[src/rtl/iob_ibex_axi_pkg.sv]
// iob_ibex_axi_pkg: shared AXI constants, holding-register type and counter sizing
package iob_ibex_axi_pkg;

    localparam logic [1:0] AXI_BURST_INCR = 2'b01;
    localparam logic [2:0] AXI_SIZE_4B    = 3'b010;
    localparam logic [1:0] AXI_RESP_OKAY  = 2'b00;

    // Word-address width carried by the holding register (32-bit Ibex byte address)
    localparam int HOLD_ADDR_W = 30;

    typedef struct packed {
        logic [HOLD_ADDR_W-1:0] addr;
        logic                   we;
        logic [3:0]             be;
        logic [31:0]            wdata;
    } hold_t;

    // Bits needed to count 0..max_outst
    function automatic int cnt_w(input int max_outst);
        return $clog2(max_outst + 1);
    endfunction

endpackage

[src/rtl/iob_ibex_axi_port_if.sv]
// iob_ibex_axi_port_if: AXI4 single-ID manager bus
// master modport: driven by the bridge (aw/w/ar payload + valids, bready, rready)
// slave modport:  driven by the interconnect (readies, b and r responses)
interface iob_ibex_axi_port_if #(
    parameter int AXI_ID_W   = 1,
    parameter int AXI_ADDR_W = 32,
    parameter int AXI_LEN_W  = 8
);
    logic [AXI_ID_W-1:0]   awid;
    logic [AXI_ADDR_W-1:0] awaddr;
    logic [AXI_LEN_W-1:0]  awlen;
    logic [2:0]            awsize;
    logic [1:0]            awburst;
    logic                  awlock;
    logic [3:0]            awcache;
    logic [2:0]            awprot;
    logic [3:0]            awqos;
    logic                  awvalid;
    logic                  awready;
    logic [31:0]           wdata;
    logic [3:0]            wstrb;
    logic                  wlast;
    logic                  wvalid;
    logic                  wready;
    logic [AXI_ID_W-1:0]   bid;
    logic [1:0]            bresp;
    logic                  bvalid;
    logic                  bready;
    logic [AXI_ID_W-1:0]   arid;
    logic [AXI_ADDR_W-1:0] araddr;
    logic [AXI_LEN_W-1:0]  arlen;
    logic [2:0]            arsize;
    logic [1:0]            arburst;
    logic                  arlock;
    logic [3:0]            arcache;
    logic [2:0]            arprot;
    logic [3:0]            arqos;
    logic                  arvalid;
    logic                  arready;
    logic [AXI_ID_W-1:0]   rid;
    logic [31:0]           rdata;
    logic [1:0]            rresp;
    logic                  rlast;
    logic                  rvalid;
    logic                  rready;

    modport master (
        output awid, awaddr, awlen, awsize, awburst, awlock, awcache, awprot, awqos, awvalid,
        output wdata, wstrb, wlast, wvalid, bready,
        output arid, araddr, arlen, arsize, arburst, arlock, arcache, arprot, arqos, arvalid, rready,
        input  awready, wready, bid, bresp, bvalid, arready, rid, rdata, rresp, rlast, rvalid
    );

    modport slave (
        input  awid, awaddr, awlen, awsize, awburst, awlock, awcache, awprot, awqos, awvalid,
        input  wdata, wstrb, wlast, wvalid, bready,
        input  arid, araddr, arlen, arsize, arburst, arlock, arcache, arprot, arqos, arvalid, rready,
        output awready, wready, bid, bresp, bvalid, arready, rid, rdata, rresp, rlast, rvalid
    );

endinterface

[src/rtl/iob_ibex_axi_outst_cnt.sv]
// iob_ibex_axi_outst_cnt: outstanding-request up/down counter
// Ports: clk, arst_n (async, active low), cke (hold when 0),
//        inc/dec (may coincide), full (cnt == MAX), empty (cnt == 0)
module iob_ibex_axi_outst_cnt import iob_ibex_axi_pkg::*; #(
    parameter int MAX = 2,
    parameter int W   = cnt_w(MAX)
) (
    input  logic clk,
    input  logic arst_n,
    input  logic cke,
    input  logic inc,
    input  logic dec,
    output logic full,
    output logic empty
);

    logic [W-1:0] cnt;
    logic         dec_ok;

    // A response with nothing outstanding is dropped so the count saturates at 0
    assign dec_ok = dec && (cnt != '0);
    assign full   = cnt == W'(MAX);
    assign empty  = cnt == '0;

    always_ff @(posedge clk or negedge arst_n)
        if (!arst_n)
            cnt <= '0;
        else if (cke)
            cnt <= cnt + W'(inc) - W'(dec_ok);

    a_no_spurious_resp: assert property (@(posedge clk) disable iff (!arst_n) !(cke && dec && empty));

endmodule

[src/rtl/iob_ibex_axi_port.sv]
// iob_ibex_axi_port: registered bridge from one Ibex memory port to an AXI4 manager
// Ports: clk_i, cke_i (global hold), arst_n_i (async, active low);
//        Ibex side req_i/we_i/be_i/addr_i/wdata_i -> gnt_o/rvalid_o/rdata_o/err_o;
//        axi: AXI4 manager bus (iob_ibex_axi_port_if.master)
// Option: define IOB_IBEX_AXI_RESP_REG_EN to register rvalid_o/rdata_o/err_o (+1 cycle)
module iob_ibex_axi_port import iob_ibex_axi_pkg::*; #(
    parameter int AXI_ID_W    = 1,
    parameter int AXI_ID      = 0,
    parameter int AXI_ADDR_W  = 32,
    parameter int AXI_LEN_W   = 8,
    parameter int IBEX_ADDR_W = 32,
    parameter int MAX_OUTST   = 2,
    parameter int WRITE_EN    = 1
) (
    input  logic                   clk_i,
    input  logic                   cke_i,
    input  logic                   arst_n_i,
    input  logic                   req_i,
    input  logic                   we_i,
    input  logic [3:0]             be_i,
    input  logic [IBEX_ADDR_W-3:0] addr_i,
    input  logic [31:0]            wdata_i,
    output logic                   gnt_o,
    output logic                   rvalid_o,
    output logic [31:0]            rdata_o,
    output logic                   err_o,
    iob_ibex_axi_port_if.master    axi
);

    localparam logic WR = WRITE_EN != 0;

    hold_t       hold;
    logic        hold_v, dir, aw_done, w_done;
    logic        full, empty, dir_block, gnt;
    logic        aw_hs, w_hs, ar_hs, wr_done, issue_done;
    logic        resp_v, resp_err;
    logic [31:0] resp_data;
    logic        unused;

    // With a single ID, B and R may only be reordered across directions, so a
    // direction change waits for every outstanding response
    assign dir_block = !empty && (we_i != dir);
    assign gnt       = arst_n_i && cke_i && req_i && !hold_v && !full && !dir_block && (WR || !we_i);
    assign gnt_o     = gnt;

    assign axi.awvalid = WR && hold_v && hold.we && !aw_done;
    assign axi.wvalid  = WR && hold_v && hold.we && !w_done;
    assign axi.arvalid = hold_v && !hold.we;
    assign aw_hs       = axi.awvalid && axi.awready;
    assign w_hs        = axi.wvalid && axi.wready;
    assign ar_hs       = axi.arvalid && axi.arready;
    assign wr_done     = (aw_done || aw_hs) && (w_done || w_hs);
    assign issue_done  = hold.we ? wr_done : ar_hs;

    assign axi.awid    = AXI_ID_W'(AXI_ID);
    assign axi.awaddr  = AXI_ADDR_W'({hold.addr, 2'b00});
    assign axi.awlen   = '0;
    assign axi.awsize  = AXI_SIZE_4B;
    assign axi.awburst = AXI_BURST_INCR;
    assign axi.awlock  = 1'b0;
    assign axi.awcache = '0;
    assign axi.awprot  = '0;
    assign axi.awqos   = '0;
    assign axi.wdata   = hold.wdata;
    assign axi.wstrb   = hold.be;
    assign axi.wlast   = 1'b1;
    assign axi.bready  = 1'b1;
    assign axi.arid    = AXI_ID_W'(AXI_ID);
    assign axi.araddr  = AXI_ADDR_W'({hold.addr, 2'b00});
    assign axi.arlen   = '0;
    assign axi.arsize  = AXI_SIZE_4B;
    assign axi.arburst = AXI_BURST_INCR;
    assign axi.arlock  = 1'b0;
    assign axi.arcache = '0;
    assign axi.arprot  = '0;
    assign axi.arqos   = '0;
    assign axi.rready  = 1'b1;

    // Single ID and single-beat bursts: these carry no information
    assign unused = ^{axi.bid, axi.rid, axi.rlast};

    always_ff @(posedge clk_i or negedge arst_n_i)
        if (!arst_n_i) begin
            hold    <= '0;
            hold_v  <= 1'b0;
            dir     <= 1'b0;
            aw_done <= 1'b0;
            w_done  <= 1'b0;
        end else if (cke_i) begin
            if (gnt) begin
                hold   <= '{addr: HOLD_ADDR_W'(addr_i), we: WR && we_i, be: be_i, wdata: wdata_i};
                hold_v <= 1'b1;
                dir    <= WR && we_i;
            end else if (hold_v && issue_done) begin
                hold_v <= 1'b0;
            end
            // AW and W complete independently; both flags clear once the pair is done
            aw_done <= hold_v && hold.we && !wr_done && (aw_done || aw_hs);
            w_done  <= hold_v && hold.we && !wr_done && (w_done || w_hs);
        end

    iob_ibex_axi_outst_cnt #(.MAX(MAX_OUTST)) u_cnt (
        .clk    (clk_i),
        .arst_n (arst_n_i),
        .cke    (cke_i),
        .inc    (gnt),
        .dec    (resp_v),
        .full   (full),
        .empty  (empty)
    );

    // R and B are never valid together because directions are never mixed
    assign resp_v    = axi.rvalid || (WR && axi.bvalid);
    assign resp_data = axi.rvalid ? axi.rdata : '0;
    assign resp_err  = axi.rvalid ? (axi.rresp != AXI_RESP_OKAY)
                                  : (WR && axi.bvalid && (axi.bresp != AXI_RESP_OKAY));

`ifdef IOB_IBEX_AXI_RESP_REG_EN
    always_ff @(posedge clk_i or negedge arst_n_i)
        if (!arst_n_i) begin
            rvalid_o <= 1'b0;
            rdata_o  <= '0;
            err_o    <= 1'b0;
        end else if (cke_i) begin
            rvalid_o <= resp_v;
            rdata_o  <= resp_data;
            err_o    <= resp_err;
        end
`else
    assign rvalid_o = resp_v;
    assign rdata_o  = resp_data;
    assign err_o    = resp_err;
`endif

endmodule

[src/flat_wrapper.sv]
// flat-port wrapper written by rule: the top's interface ports become plain ports
module iob_ibex_axi_port_flat import iob_ibex_axi_pkg::*;
#(
    parameter int AXI_ID_W    = 1,
    parameter int AXI_ID      = 0,
    parameter int AXI_ADDR_W  = 32,
    parameter int AXI_LEN_W   = 8,
    parameter int IBEX_ADDR_W = 32,
    parameter int MAX_OUTST   = 2,
    parameter int WRITE_EN    = 1
)
  (clk_i, cke_i, arst_n_i, req_i, we_i, be_i, addr_i, wdata_i, gnt_o, rvalid_o, rdata_o, err_o, axi_awid, axi_awaddr, axi_awlen, axi_awsize, axi_awburst, axi_awlock, axi_awcache, axi_awprot, axi_awqos, axi_awvalid, axi_wdata, axi_wstrb, axi_wlast, axi_wvalid, axi_bready, axi_arid, axi_araddr, axi_arlen, axi_arsize, axi_arburst, axi_arlock, axi_arcache, axi_arprot, axi_arqos, axi_arvalid, axi_rready, axi_awready, axi_wready, axi_bid, axi_bresp, axi_bvalid, axi_arready, axi_rid, axi_rdata, axi_rresp, axi_rlast, axi_rvalid);
  iob_ibex_axi_port_if #(.AXI_ID_W(AXI_ID_W), .AXI_ADDR_W(AXI_ADDR_W), .AXI_LEN_W(AXI_LEN_W)) axi_i ();
  input  logic clk_i;
  input  logic cke_i;
  input  logic arst_n_i;
  input  logic req_i;
  input  logic we_i;
  input  logic [3:0] be_i;
  input  logic [IBEX_ADDR_W-3:0] addr_i;
  input  logic [31:0] wdata_i;
  output logic gnt_o;
  output logic rvalid_o;
  output logic [31:0] rdata_o;
  output logic err_o;
  output wire logic [$bits(axi_i.awid)-1:0] axi_awid;
  output wire logic [$bits(axi_i.awaddr)-1:0] axi_awaddr;
  output wire logic [$bits(axi_i.awlen)-1:0] axi_awlen;
  output wire logic [$bits(axi_i.awsize)-1:0] axi_awsize;
  output wire logic [$bits(axi_i.awburst)-1:0] axi_awburst;
  output wire logic [$bits(axi_i.awlock)-1:0] axi_awlock;
  output wire logic [$bits(axi_i.awcache)-1:0] axi_awcache;
  output wire logic [$bits(axi_i.awprot)-1:0] axi_awprot;
  output wire logic [$bits(axi_i.awqos)-1:0] axi_awqos;
  output wire logic [$bits(axi_i.awvalid)-1:0] axi_awvalid;
  output wire logic [$bits(axi_i.wdata)-1:0] axi_wdata;
  output wire logic [$bits(axi_i.wstrb)-1:0] axi_wstrb;
  output wire logic [$bits(axi_i.wlast)-1:0] axi_wlast;
  output wire logic [$bits(axi_i.wvalid)-1:0] axi_wvalid;
  output wire logic [$bits(axi_i.bready)-1:0] axi_bready;
  output wire logic [$bits(axi_i.arid)-1:0] axi_arid;
  output wire logic [$bits(axi_i.araddr)-1:0] axi_araddr;
  output wire logic [$bits(axi_i.arlen)-1:0] axi_arlen;
  output wire logic [$bits(axi_i.arsize)-1:0] axi_arsize;
  output wire logic [$bits(axi_i.arburst)-1:0] axi_arburst;
  output wire logic [$bits(axi_i.arlock)-1:0] axi_arlock;
  output wire logic [$bits(axi_i.arcache)-1:0] axi_arcache;
  output wire logic [$bits(axi_i.arprot)-1:0] axi_arprot;
  output wire logic [$bits(axi_i.arqos)-1:0] axi_arqos;
  output wire logic [$bits(axi_i.arvalid)-1:0] axi_arvalid;
  output wire logic [$bits(axi_i.rready)-1:0] axi_rready;
  input wire logic [$bits(axi_i.awready)-1:0] axi_awready;
  input wire logic [$bits(axi_i.wready)-1:0] axi_wready;
  input wire logic [$bits(axi_i.bid)-1:0] axi_bid;
  input wire logic [$bits(axi_i.bresp)-1:0] axi_bresp;
  input wire logic [$bits(axi_i.bvalid)-1:0] axi_bvalid;
  input wire logic [$bits(axi_i.arready)-1:0] axi_arready;
  input wire logic [$bits(axi_i.rid)-1:0] axi_rid;
  input wire logic [$bits(axi_i.rdata)-1:0] axi_rdata;
  input wire logic [$bits(axi_i.rresp)-1:0] axi_rresp;
  input wire logic [$bits(axi_i.rlast)-1:0] axi_rlast;
  input wire logic [$bits(axi_i.rvalid)-1:0] axi_rvalid;
  assign axi_awid = axi_i.awid;
  assign axi_awaddr = axi_i.awaddr;
  assign axi_awlen = axi_i.awlen;
  assign axi_awsize = axi_i.awsize;
  assign axi_awburst = axi_i.awburst;
  assign axi_awlock = axi_i.awlock;
  assign axi_awcache = axi_i.awcache;
  assign axi_awprot = axi_i.awprot;
  assign axi_awqos = axi_i.awqos;
  assign axi_awvalid = axi_i.awvalid;
  assign axi_wdata = axi_i.wdata;
  assign axi_wstrb = axi_i.wstrb;
  assign axi_wlast = axi_i.wlast;
  assign axi_wvalid = axi_i.wvalid;
  assign axi_bready = axi_i.bready;
  assign axi_arid = axi_i.arid;
  assign axi_araddr = axi_i.araddr;
  assign axi_arlen = axi_i.arlen;
  assign axi_arsize = axi_i.arsize;
  assign axi_arburst = axi_i.arburst;
  assign axi_arlock = axi_i.arlock;
  assign axi_arcache = axi_i.arcache;
  assign axi_arprot = axi_i.arprot;
  assign axi_arqos = axi_i.arqos;
  assign axi_arvalid = axi_i.arvalid;
  assign axi_rready = axi_i.rready;
  assign axi_i.awready = axi_awready;
  assign axi_i.wready = axi_wready;
  assign axi_i.bid = axi_bid;
  assign axi_i.bresp = axi_bresp;
  assign axi_i.bvalid = axi_bvalid;
  assign axi_i.arready = axi_arready;
  assign axi_i.rid = axi_rid;
  assign axi_i.rdata = axi_rdata;
  assign axi_i.rresp = axi_rresp;
  assign axi_i.rlast = axi_rlast;
  assign axi_i.rvalid = axi_rvalid;
  iob_ibex_axi_port #(.AXI_ID_W(AXI_ID_W), .AXI_ID(AXI_ID), .AXI_ADDR_W(AXI_ADDR_W), .AXI_LEN_W(AXI_LEN_W), .IBEX_ADDR_W(IBEX_ADDR_W), .MAX_OUTST(MAX_OUTST), .WRITE_EN(WRITE_EN)) u_core (.clk_i(clk_i), .cke_i(cke_i), .arst_n_i(arst_n_i), .req_i(req_i), .we_i(we_i), .be_i(be_i), .addr_i(addr_i), .wdata_i(wdata_i), .gnt_o(gnt_o), .rvalid_o(rvalid_o), .rdata_o(rdata_o), .err_o(err_o), .axi(axi_i));
endmodule
[config.mk]
export PLATFORM = ihp-sg13g2
export DESIGN_NAME = iob_ibex_axi_port_flat
export DESIGN_NICKNAME = d
export VERILOG_FILES = /design/src/rtl/iob_ibex_axi_pkg.sv /design/src/rtl/iob_ibex_axi_port_if.sv /design/src/rtl/iob_ibex_axi_outst_cnt.sv /design/src/rtl/iob_ibex_axi_port.sv /design/src/flat_wrapper.sv
export SDC_FILE = /design/constraint.sdc
export NUM_CORES = 1
export LEC_CHECK = 0
export ABC_AREA = 1
export BUFFER_PORTS_ARGS = -buffer_cell sg13g2_buf_2
export CAP_MARGIN = 25
export CORE_ASPECT_RATIO = 0.8
export CORE_MARGIN = 24
export CORE_UTILIZATION = 38
export CTS_CLUSTER_SIZE = 4
export DETAILED_ROUTE_END_ITERATION = 16
export PLACE_DENSITY = 0.78
export SYNTH_ARGS = -nofsm -noshare
export SYNTH_HDL_FRONTEND = slang
export SYNTH_HIERARCHICAL = 1
export SYNTH_SLANG_ARGS = --single-unit
[constraint.sdc]
create_clock -name clk_i -period 0.95 [get_ports clk_i]
set_input_delay 0.0475 -clock clk_i [delete_from_list [all_inputs] [get_ports clk_i]]
set_output_delay 0.0475 -clock clk_i [all_outputs]
set_load 0.01 [all_outputs]
==> results.txt, run 1 <==
* Vias in the first global route: between 3000 and 4000
* Clock latency on the worst-skew pair: approximately 290 ps
- Diodes inserted: 0
- Violation count after the first detailed-routing iteration: between 150 and 200
* Number of fill cells: around 760
- The placed instances occupy a cell area of slightly below 0.009 sq mm.
- Setup repair after global routing missed its margin: yes
- Avg WL per Cell: around 32 um
* Clk slew on worst S/H paths: 30 ps
- IO Count: approximately 300
* Number of distinct library cells after synthesis: 20
- For this design, the sink count on the clock tree is 72.
- In this run the critical register-to-register path is launched from u_core/u_cnt/cnt[1]$_DFFE_PN0P_.
* Wire length of the first global-routing pass: 31800 um
- The final route contains 3360 vias.
- The clock passes through at most 2 buffers.
* R2R Path End: u_core/axi.araddr[21]$_DFFE_PN0P_
- For this run, the number of Yosys warnings is 5.
- The max-slew violation count was 0.
* Crit path kind: register to register
- Per report_power, the combinational group accounts for 29.7% of the total.
- After routing the design area is roughly 0.011 sq mm.
- Cells after Synth: between 300 and 400
- Relative area change from synthesis to final layout: 67.1%
- Time the final worst path needs with I/O delays and setup: 997 ps
- Maximum net fanout on the critical path: 8
* RD Place Congestion: between 0.6 and 0.7
- The floorplan step set the die height to ~170 um.
- Sequential fraction of design power: between 40% and 50%
- CTS tree: done
- After the flow finishes, the layout carries non-filler instances totaling between 700 and 800.
- Maximum Capacitance Violations: 0
* Worst reg-to-reg path cell count: 8
- In this run the cell area of the synthesized design comes to between 0.006 and 0.007 sq mm.
* Worst hold-check path type: input pin to register
- STA classifies the critical path startpoint as a register.
- The floorplan has 30 rows.
- Kind of cell adding the most delay to the critical path: buffers and inverters
- Fraction of layout cells with a size suffix above 1: about 42%
* Storage cell area: 0.00353 sq mm
- The final number of hold-violating endpoints was 0.
- The floorplan step set the die width to between 150 and 200 um.
- In the final layout, the multi-input gates occupy between 0.0015 and 0.002 sq mm.
* Average cell area after synthesis: ~18 sq um
- Data arrives at the worst endpoint at 1170 ps.
* Remaining routing DRC violations: 0
- Counting buffers and inverters, the worst setup path is 8 cells deep.
* Number of buffers inserted during clock tree synthesis: 17
* Violations in the final reports: max-fanout violations, negative setup slack
- Between clock sinks in the finished design, the worst skew comes to between 10 and 15 ps.
- P per Cell Area: 1340 mW/mm^2
- Root buf cell: sg13g2_buf_8
* Dpl cells: 600
* Number of failing setup endpoints in the final timing report: 67
- The final layout contains 810 nets.
- Switching Share: between 20% and 30%
- Static power due to leakage: 477 nW
- For this design, the slowest cell found on the critical path is sg13g2_dfrbpq_2.
* Final core occ: 66.4%
* Transition time at the pin with the least slew margin: between 200 and 250 ps
- Summed over all layers, the global routing overflow is 0.
- After legalization and detailed placement, the total HPWL measured roughly 17000 um.
- Sequential share of the synthesized area: a little over half
- Cells traversed along the worst timing path: inv_2 -> nor2_2 -> nor3_2 -> nand2_2 -> buf_8 -> buf_16 -> buf_8 -> mux2_1
- Per report_power, the clock group accounts for about 25% of the total.
- Hold Crit Endpoint: u_core/u_cnt/cnt[0]$_DFFE_PN0P_
* Flops & latches, synth: between 70 and 80
- CTS H-tree depth: 4
- Ratio of final minimum period to clock period: 105%
- Using the TritonRoute via totals, the vias-per-cell ratio works out to roughly 4.7.
- In this run the tool buffered the top-level ports with 245 buffer cells.
- The worst setup path is captured at a register.
- Cell depth of the worst min-delay path: 3
- Taps Inserted: 0
- Net Switching: around 3.7 mW
- In this run the most critical hold path is launched from cke_i.
- STA puts the critical path data required time at ~1100 ps.
- After detailed routing, the total wire length is 22700 um.
- The floorplan step defined a die boundary enclosing between 0.03 and 0.04 sq mm.
* Antenna violations before repair: 0
- Derived from the worst setup path, the maximum achievable clock frequency is roughly 1000 MHz.
* CP Buf/Inv Count: 4
- The worst pin sits at a relative slew slack of between 90% and 100%.
- Maximum cell stage delay along the critical path: between 150 and 200 ps
- Remaining antenna violation count: 0
- The cell that appears most often on the critical path is sg13g2_buf_8.
* Max-fanout violation count: 1
* Initial Utilization: ~40%
- Worst-case vdd ir drop: 11.7 mV
- Reg-to-reg slack, setup: -50 ps
- Count of TritonRoute iterations in the first routing pass: 4
- The flow ran to the end, but the final reports show violations.
- Global routing used roughly 9% of the available tracks.
- The core region is around 0.017 sq mm.
- Internal power component: between 10 and 15 mW
- Across all setup checks in the final design, the least slack found is -47.1 ps.
- Entering global routing, the biggest net connects 17 pins.
layer usage:
layer	vias to the layer above	track usage (%)	wire, um
Metal3	65	13.5	9510
Metal2	1566	23.2	12600
Metal4	0	0.375	590
Metal1	1729	-	-
Metal5	-	0	0
kinds of logic (layout without fill, tap and decap cells):
family	count (synthesis)	in the layout	synth area share (%)
AO/OA/AOI/OAI	6	6	0.817
multiplexers	66	66	18.0
flip-flops	72	72	53.0
XOR/XNOR	1	1	0.218
AND/OR/NAND/NOR	72	72	8.66
other	2	59	0.218
buffers and inverters	143	432	19.1
area by class of cell:
class                      instances  share of cell area [%]
timing repair buffer             358                    37.9
sequential                        72                    31.8
multi-input combinational        145                    16.7
clock buffer                      24                    7.19
tie                               59                    3.85
inverter                          42                    2.27
clock inverter                     8                   0.391
power by group through the flow:
stage / registers (mW) / clock network [mW] / logic [mW]
6_report: 6.77 / 3.69 / 4.42
2_1_floorplan: 6.89 / 0 / 1.80
3_5_place_dp: 6.73 / 0 / 3.94
5_1_grt: 6.91 / 3.90 / 4.73
3_3_place_gp: 6.71 / 0 / 3.82
4_1_cts: 6.75 / 3.75 / 4.30
worst max path at each step:
stage,from,to,slack (ps)
finish,u_core/u_cnt/cnt[1]$_DFFE_PN0P_,u_core/axi.araddr[21]$_DFFE_PN0P_,-50
global route,u_core/u_cnt/cnt[1]$_DFFE_PN0P_,u_core/axi.wdata[7]$_DFFE_PN0P_,-130
CTS,u_core/hold_v$_DFFE_PN0P_,gnt_o,-60
detailed placement,u_core/u_cnt/cnt[1]$_DFFE_PN0P_,u_core/u_cnt/cnt[0]$_DFFE_PN0P_,-40
global placement,u_core/hold_v$_DFFE_PN0P_,u_core/u_cnt/cnt[1]$_DFFE_PN0P_,-20
floorplan,u_core/hold_v$_DFFE_PN0P_,u_core/u_cnt/cnt[1]$_DFFE_PN0P_,-5
layout by cell type, fill, tap and decap left out, types with 2 or more instances in the layout:
cell type,netlist,routed
sg13g2_tielo,1,52
sg13g2_inv_1,40,45
sg13g2_nand2_2,4,6
sg13g2_buf_2,0,245
sg13g2_tiehi,1,7
sg13g2_nor2_2,0,2
sg13g2_inv_2,1,3
sg13g2_dfrbpq_1,72,68
sg13g2_o21ai_1,5,5
sg13g2_buf_16,8,28
sg13g2_buf_1,93,34
sg13g2_dlygate4sd3_1,0,67
sg13g2_buf_8,0,7
sg13g2_mux2_1,66,66
sg13g2_nand2b_1,4,4
sg13g2_dfrbpq_2,0,4
sg13g2_nand3_1,9,9
sg13g2_nand2_1,45,43
sg13g2_nor2_1,7,5
sequential cells by signal, summed over array words and instances (netlist names):
| name | count |
|---|---|
| u_core/w_done | 1 |
| u_core/axi.wdata | 32 |
| u_core/axi.araddr | 30 |
| u_core/dir | 1 |
| u_core/hold_v | 1 |
| u_core/u_cnt/cnt | 2 |
| u_core/aw_done | 1 |
| u_core/axi.wstrb | 4 |
per-stage QoR:
stage / power [mW] / hold WS (ps) / worst slack (ps) / setup TNS (ps)
global route: 15.5 / 33.4 / -126 / -5670
global placement: 10.5 / 239 / -23.6 / -275
floorplan: 8.68 / 129 / -4.93 / -4.93
CTS: 14.8 / 4.81 / -63.0 / -2860
detailed placement: 10.7 / 241 / -38.1 / -419
finish: 14.9 / 8.87 / -47.1 / -1710
cells in the mapped netlist (all sizes together):
master / count / area, sq um
nand2: 49 / 370
a21oi: 1 / 9.07
buf: 101 / 1040
nand3: 9 / 81.6
o21ai: 5 / 45.4
nor3: 1 / 16.3
tielo: 1 / 7.26
tiehi: 1 / 7.26
mux2: 66 / 1200
dfrbpq: 72 / 3530
nand3b: 1 / 12.7
nand2b: 4 / 36.3
nor2: 7 / 50.8
nor2b: 1 / 9.07
inv: 42 / 236
xnor2: 1 / 14.5
worst reg2reg max path, delay by kind of cell, from the launching register on:
kind	cells	stage delay, ps
muxes	1	140
DFF	1	190
buffers and inverters	4	330
and+or+nand+nor	3	230
repair_timing:
item / 4_1_cts / 5_1_grt
pin swaps: 4 / 3
setup endpoints to repair: 56 / 74
gates resized for setup: 25 / 13
hold endpoints to repair: 67 / 0
setup buffers: 8 / 4
hold buffers: 67 / 0
No activity file was read; power rests on OpenSTA's default activity.
==> run 2: changes to the inputs <==
==> constraint.sdc (replaced) <==
create_clock -name clk_i -period 0.95 [get_ports clk_i]
set_input_delay 0.095 -clock clk_i [delete_from_list [all_inputs] [get_ports clk_i]]
set_output_delay 0.095 -clock clk_i [all_outputs]
set_load 0.01 [all_outputs]
==> results.txt, run 2 (synthesized netlist as in run 1, its figures left out) <==
- Result of the run: finished, violations left
* Violations in the final reports: max-fanout violations, negative setup slack
- Maximum net fanout on the critical path: 8
- Ratio of final minimum period to clock period: 111%
* Remaining routing DRC violations: 0
* Clk slew on worst S/H paths: about 30 ps
- On the worst path, the slowest cell contributes a delay of between 150 and 200 ps.
* Required time reported for the critical path endpoint: around 1100 ps
* CTS H-tree depth: 4
- The final number of hold-violating endpoints came to 0.
- I/O Buffers: between 200 and 250
- Remaining antenna violation count: 0
- The via count of the first global-routing pass is approximately 3700.
* Total Nets Final: about 800
- The critical path goes through inv_4 -> nand2_2 -> nor3_2 -> nand2_2 -> buf_8 -> buf_16 -> buf_16 -> buf_16 -> mux2_1.
- Post-place instance area: just under 0.009 sq mm
* Overall track demand over capacity in global routing: 8.77%
* Final setup skew: 9.16 ps
- Cell with the most instances on the worst path: sg13g2_buf_16
- Time the final worst path needs with I/O delays and setup: between 1000 and 1500 ps
* Buffer levels on the longest clock path: 2
* Die outline width: 196 um
- In this run the core area contains 30 standard-cell rows.
- For this design the static power due to leakage is roughly 480 nW.
- Hpwl dp: ~17000 um
- Initial Utilization: about two fifths
* Number of fill cells: 784
- In the final timing run, aggregate negative setup slack is -5270 ps.
- Via count of the routed design: 3313
- The worst setup path is launched from a register.
* IO Count: 308
- Max-cap violations in this run came to 0.
- Max-fanout violation count: 1
- The worst setup path is captured at a register.
* Crit path kind: register to register
* Design area: roughly 0.011 sq mm
* Commonest cells after routing, fill and taps aside: sg13g2_buf_2 (246), sg13g2_dfrbpq_1 (69), sg13g2_mux2_1 (66), sg13g2_dlygate4sd3_1 (61), sg13g2_tielo (52)
- The cell sitting at the root of the clock tree is a sg13g2_buf_8.
- Critical path's slowest cell: sg13g2_dfrbpq_2
* Violation count after the first detailed-routing iteration: 197
* Diodes inserted: 0
- In this run the standard cell core region covers about 0.017 sq mm.
* Max_slew headroom: about nine tenths
- Reg-to-reg slack, setup: -100 ps
* Via density: approximately 4.7
* CTS tree: done
- At the worst endpoint, the arrival time is ~1200 ps.
* Taps Inserted: 0
- Worst hold-check path type: input pin to register
* Number of failing setup endpoints in the final timing report: approximately 70
* P per Cell Area: around 1400 mW/mm^2
- Grt ovf: 0
* Clock latency on the worst-skew pair: approximately 290 ps
- At the pin with the least slew margin, the transition time is ~250 ps.
- Including well taps, the total number of placed cells is 607.
* Clock Sink Count: between 70 and 80
- Layout Cells excl Fill: a little over 700
- Leading cell type in the layout, fill and taps excluded: sg13g2_buf_2
- Fraction of layout cells with a size suffix above 1: 41.8%
* Highest clock rate: around 950 MHz
* Setup repair after global routing missed its margin: yes
- The area growth from synthesis to layout is 63.6%.
- The first global-routing pass estimated 31000 um of wire.
- Clock tree synthesis inserted a total of 17 buffers.
- Across all hold checks on the routed design, the worst slack comes to approximately 8.1 ps.
- Max Slew Vio Count: 0
* Worst-case vdd ir drop: between 10 and 15 mV
* Final worst-path setup slack: -100 ps
* Largest register FFs: 32
* Antenna violations before repair: 0
- Total power consumption of the routed design: about 15 mW
- Die Y: 166 um
* Avg WL per Cell: slightly above 30 um
- Setup slack at placement: -277 ps
- RD Place Congestion: just over 0.6
- Final core occ: 65.0%
* CP Buf/Inv Count: 5
- Count of TritonRoute iterations in the first routing pass: 4
- The kind of cell with the highest combined delay along the critical path is buffers and inverters.
- Pin count of the biggest net entering global routing: 17
- Die Footprint: approximately 0.033 sq mm
- WL final: 21900 um
-- run 2: path summary, 6_finish.rpt --
kind	startpoint	endpoint	depth (start not counted)
setup / recovery	u_core/hold_v$_DFFE_PN0P_	u_core/axi.araddr[22]$_DFFE_PN0P_	9
hold / removal	addr_i[25]	u_core/axi.araddr[27]$_DFFE_PN0P_	2
setup reg to reg	u_core/hold_v$_DFFE_PN0P_	u_core/axi.araddr[22]$_DFFE_PN0P_	9
hold reg to reg	u_core/axi.wdata[23]$_DFFE_PN0P_	u_core/axi.wdata[23]$_DFFE_PN0P_	1
max in group asynchronous	arst_n_i	u_core/axi.wdata[4]$_DFFE_PN0P_	5
min in group asynchronous	arst_n_i	u_core/axi.araddr[22]$_DFFE_PN0P_	3
-- run 2: where the power goes --
group | switching, mW | internal, mW
logic | 1.89 | 2.39
clock network | 1.07 | 2.62
registers | 0.647 | 6.11
-- run 2: metal layers --
layer | global-route usage (%) | vias to the layer above | routed length, um
Metal2 | 22.4 | 1523 | 12200
Metal4 | 0.214 | 0 | 447
Metal1 | - | 1729 | -
Metal5 | 0 | - | 0
Metal3 | 13.5 | 61 | 9310
-- run 2: what timing repair did --
action | CTS | global route
gates cloned | 0 | 0
setup buffers | 4 | 2
endpoints found under the hold margin | 58 | 3
resized for setup | 25 | 1
setup endpoints to repair | 69 | 74
hold buffers | 58 | 3
pin swaps | 5 | 0
-- run 2: layout make-up --
| cell class | count | area, sq um | share of cell area, % |
|---|---|---|---|
| multi-input cells | 145 | 1850 | 17.0 |
| clock inverters | 8 | 43.5 | 0.400 |
| inverters | 42 | 254 | 2.33 |
| repair buffers | 355 | 3980 | 36.6 |
| tie cells | 59 | 428 | 3.93 |
| clock buffers | 24 | 800 | 7.35 |
| flip-flops and latches | 72 | 3530 | 32.4 |
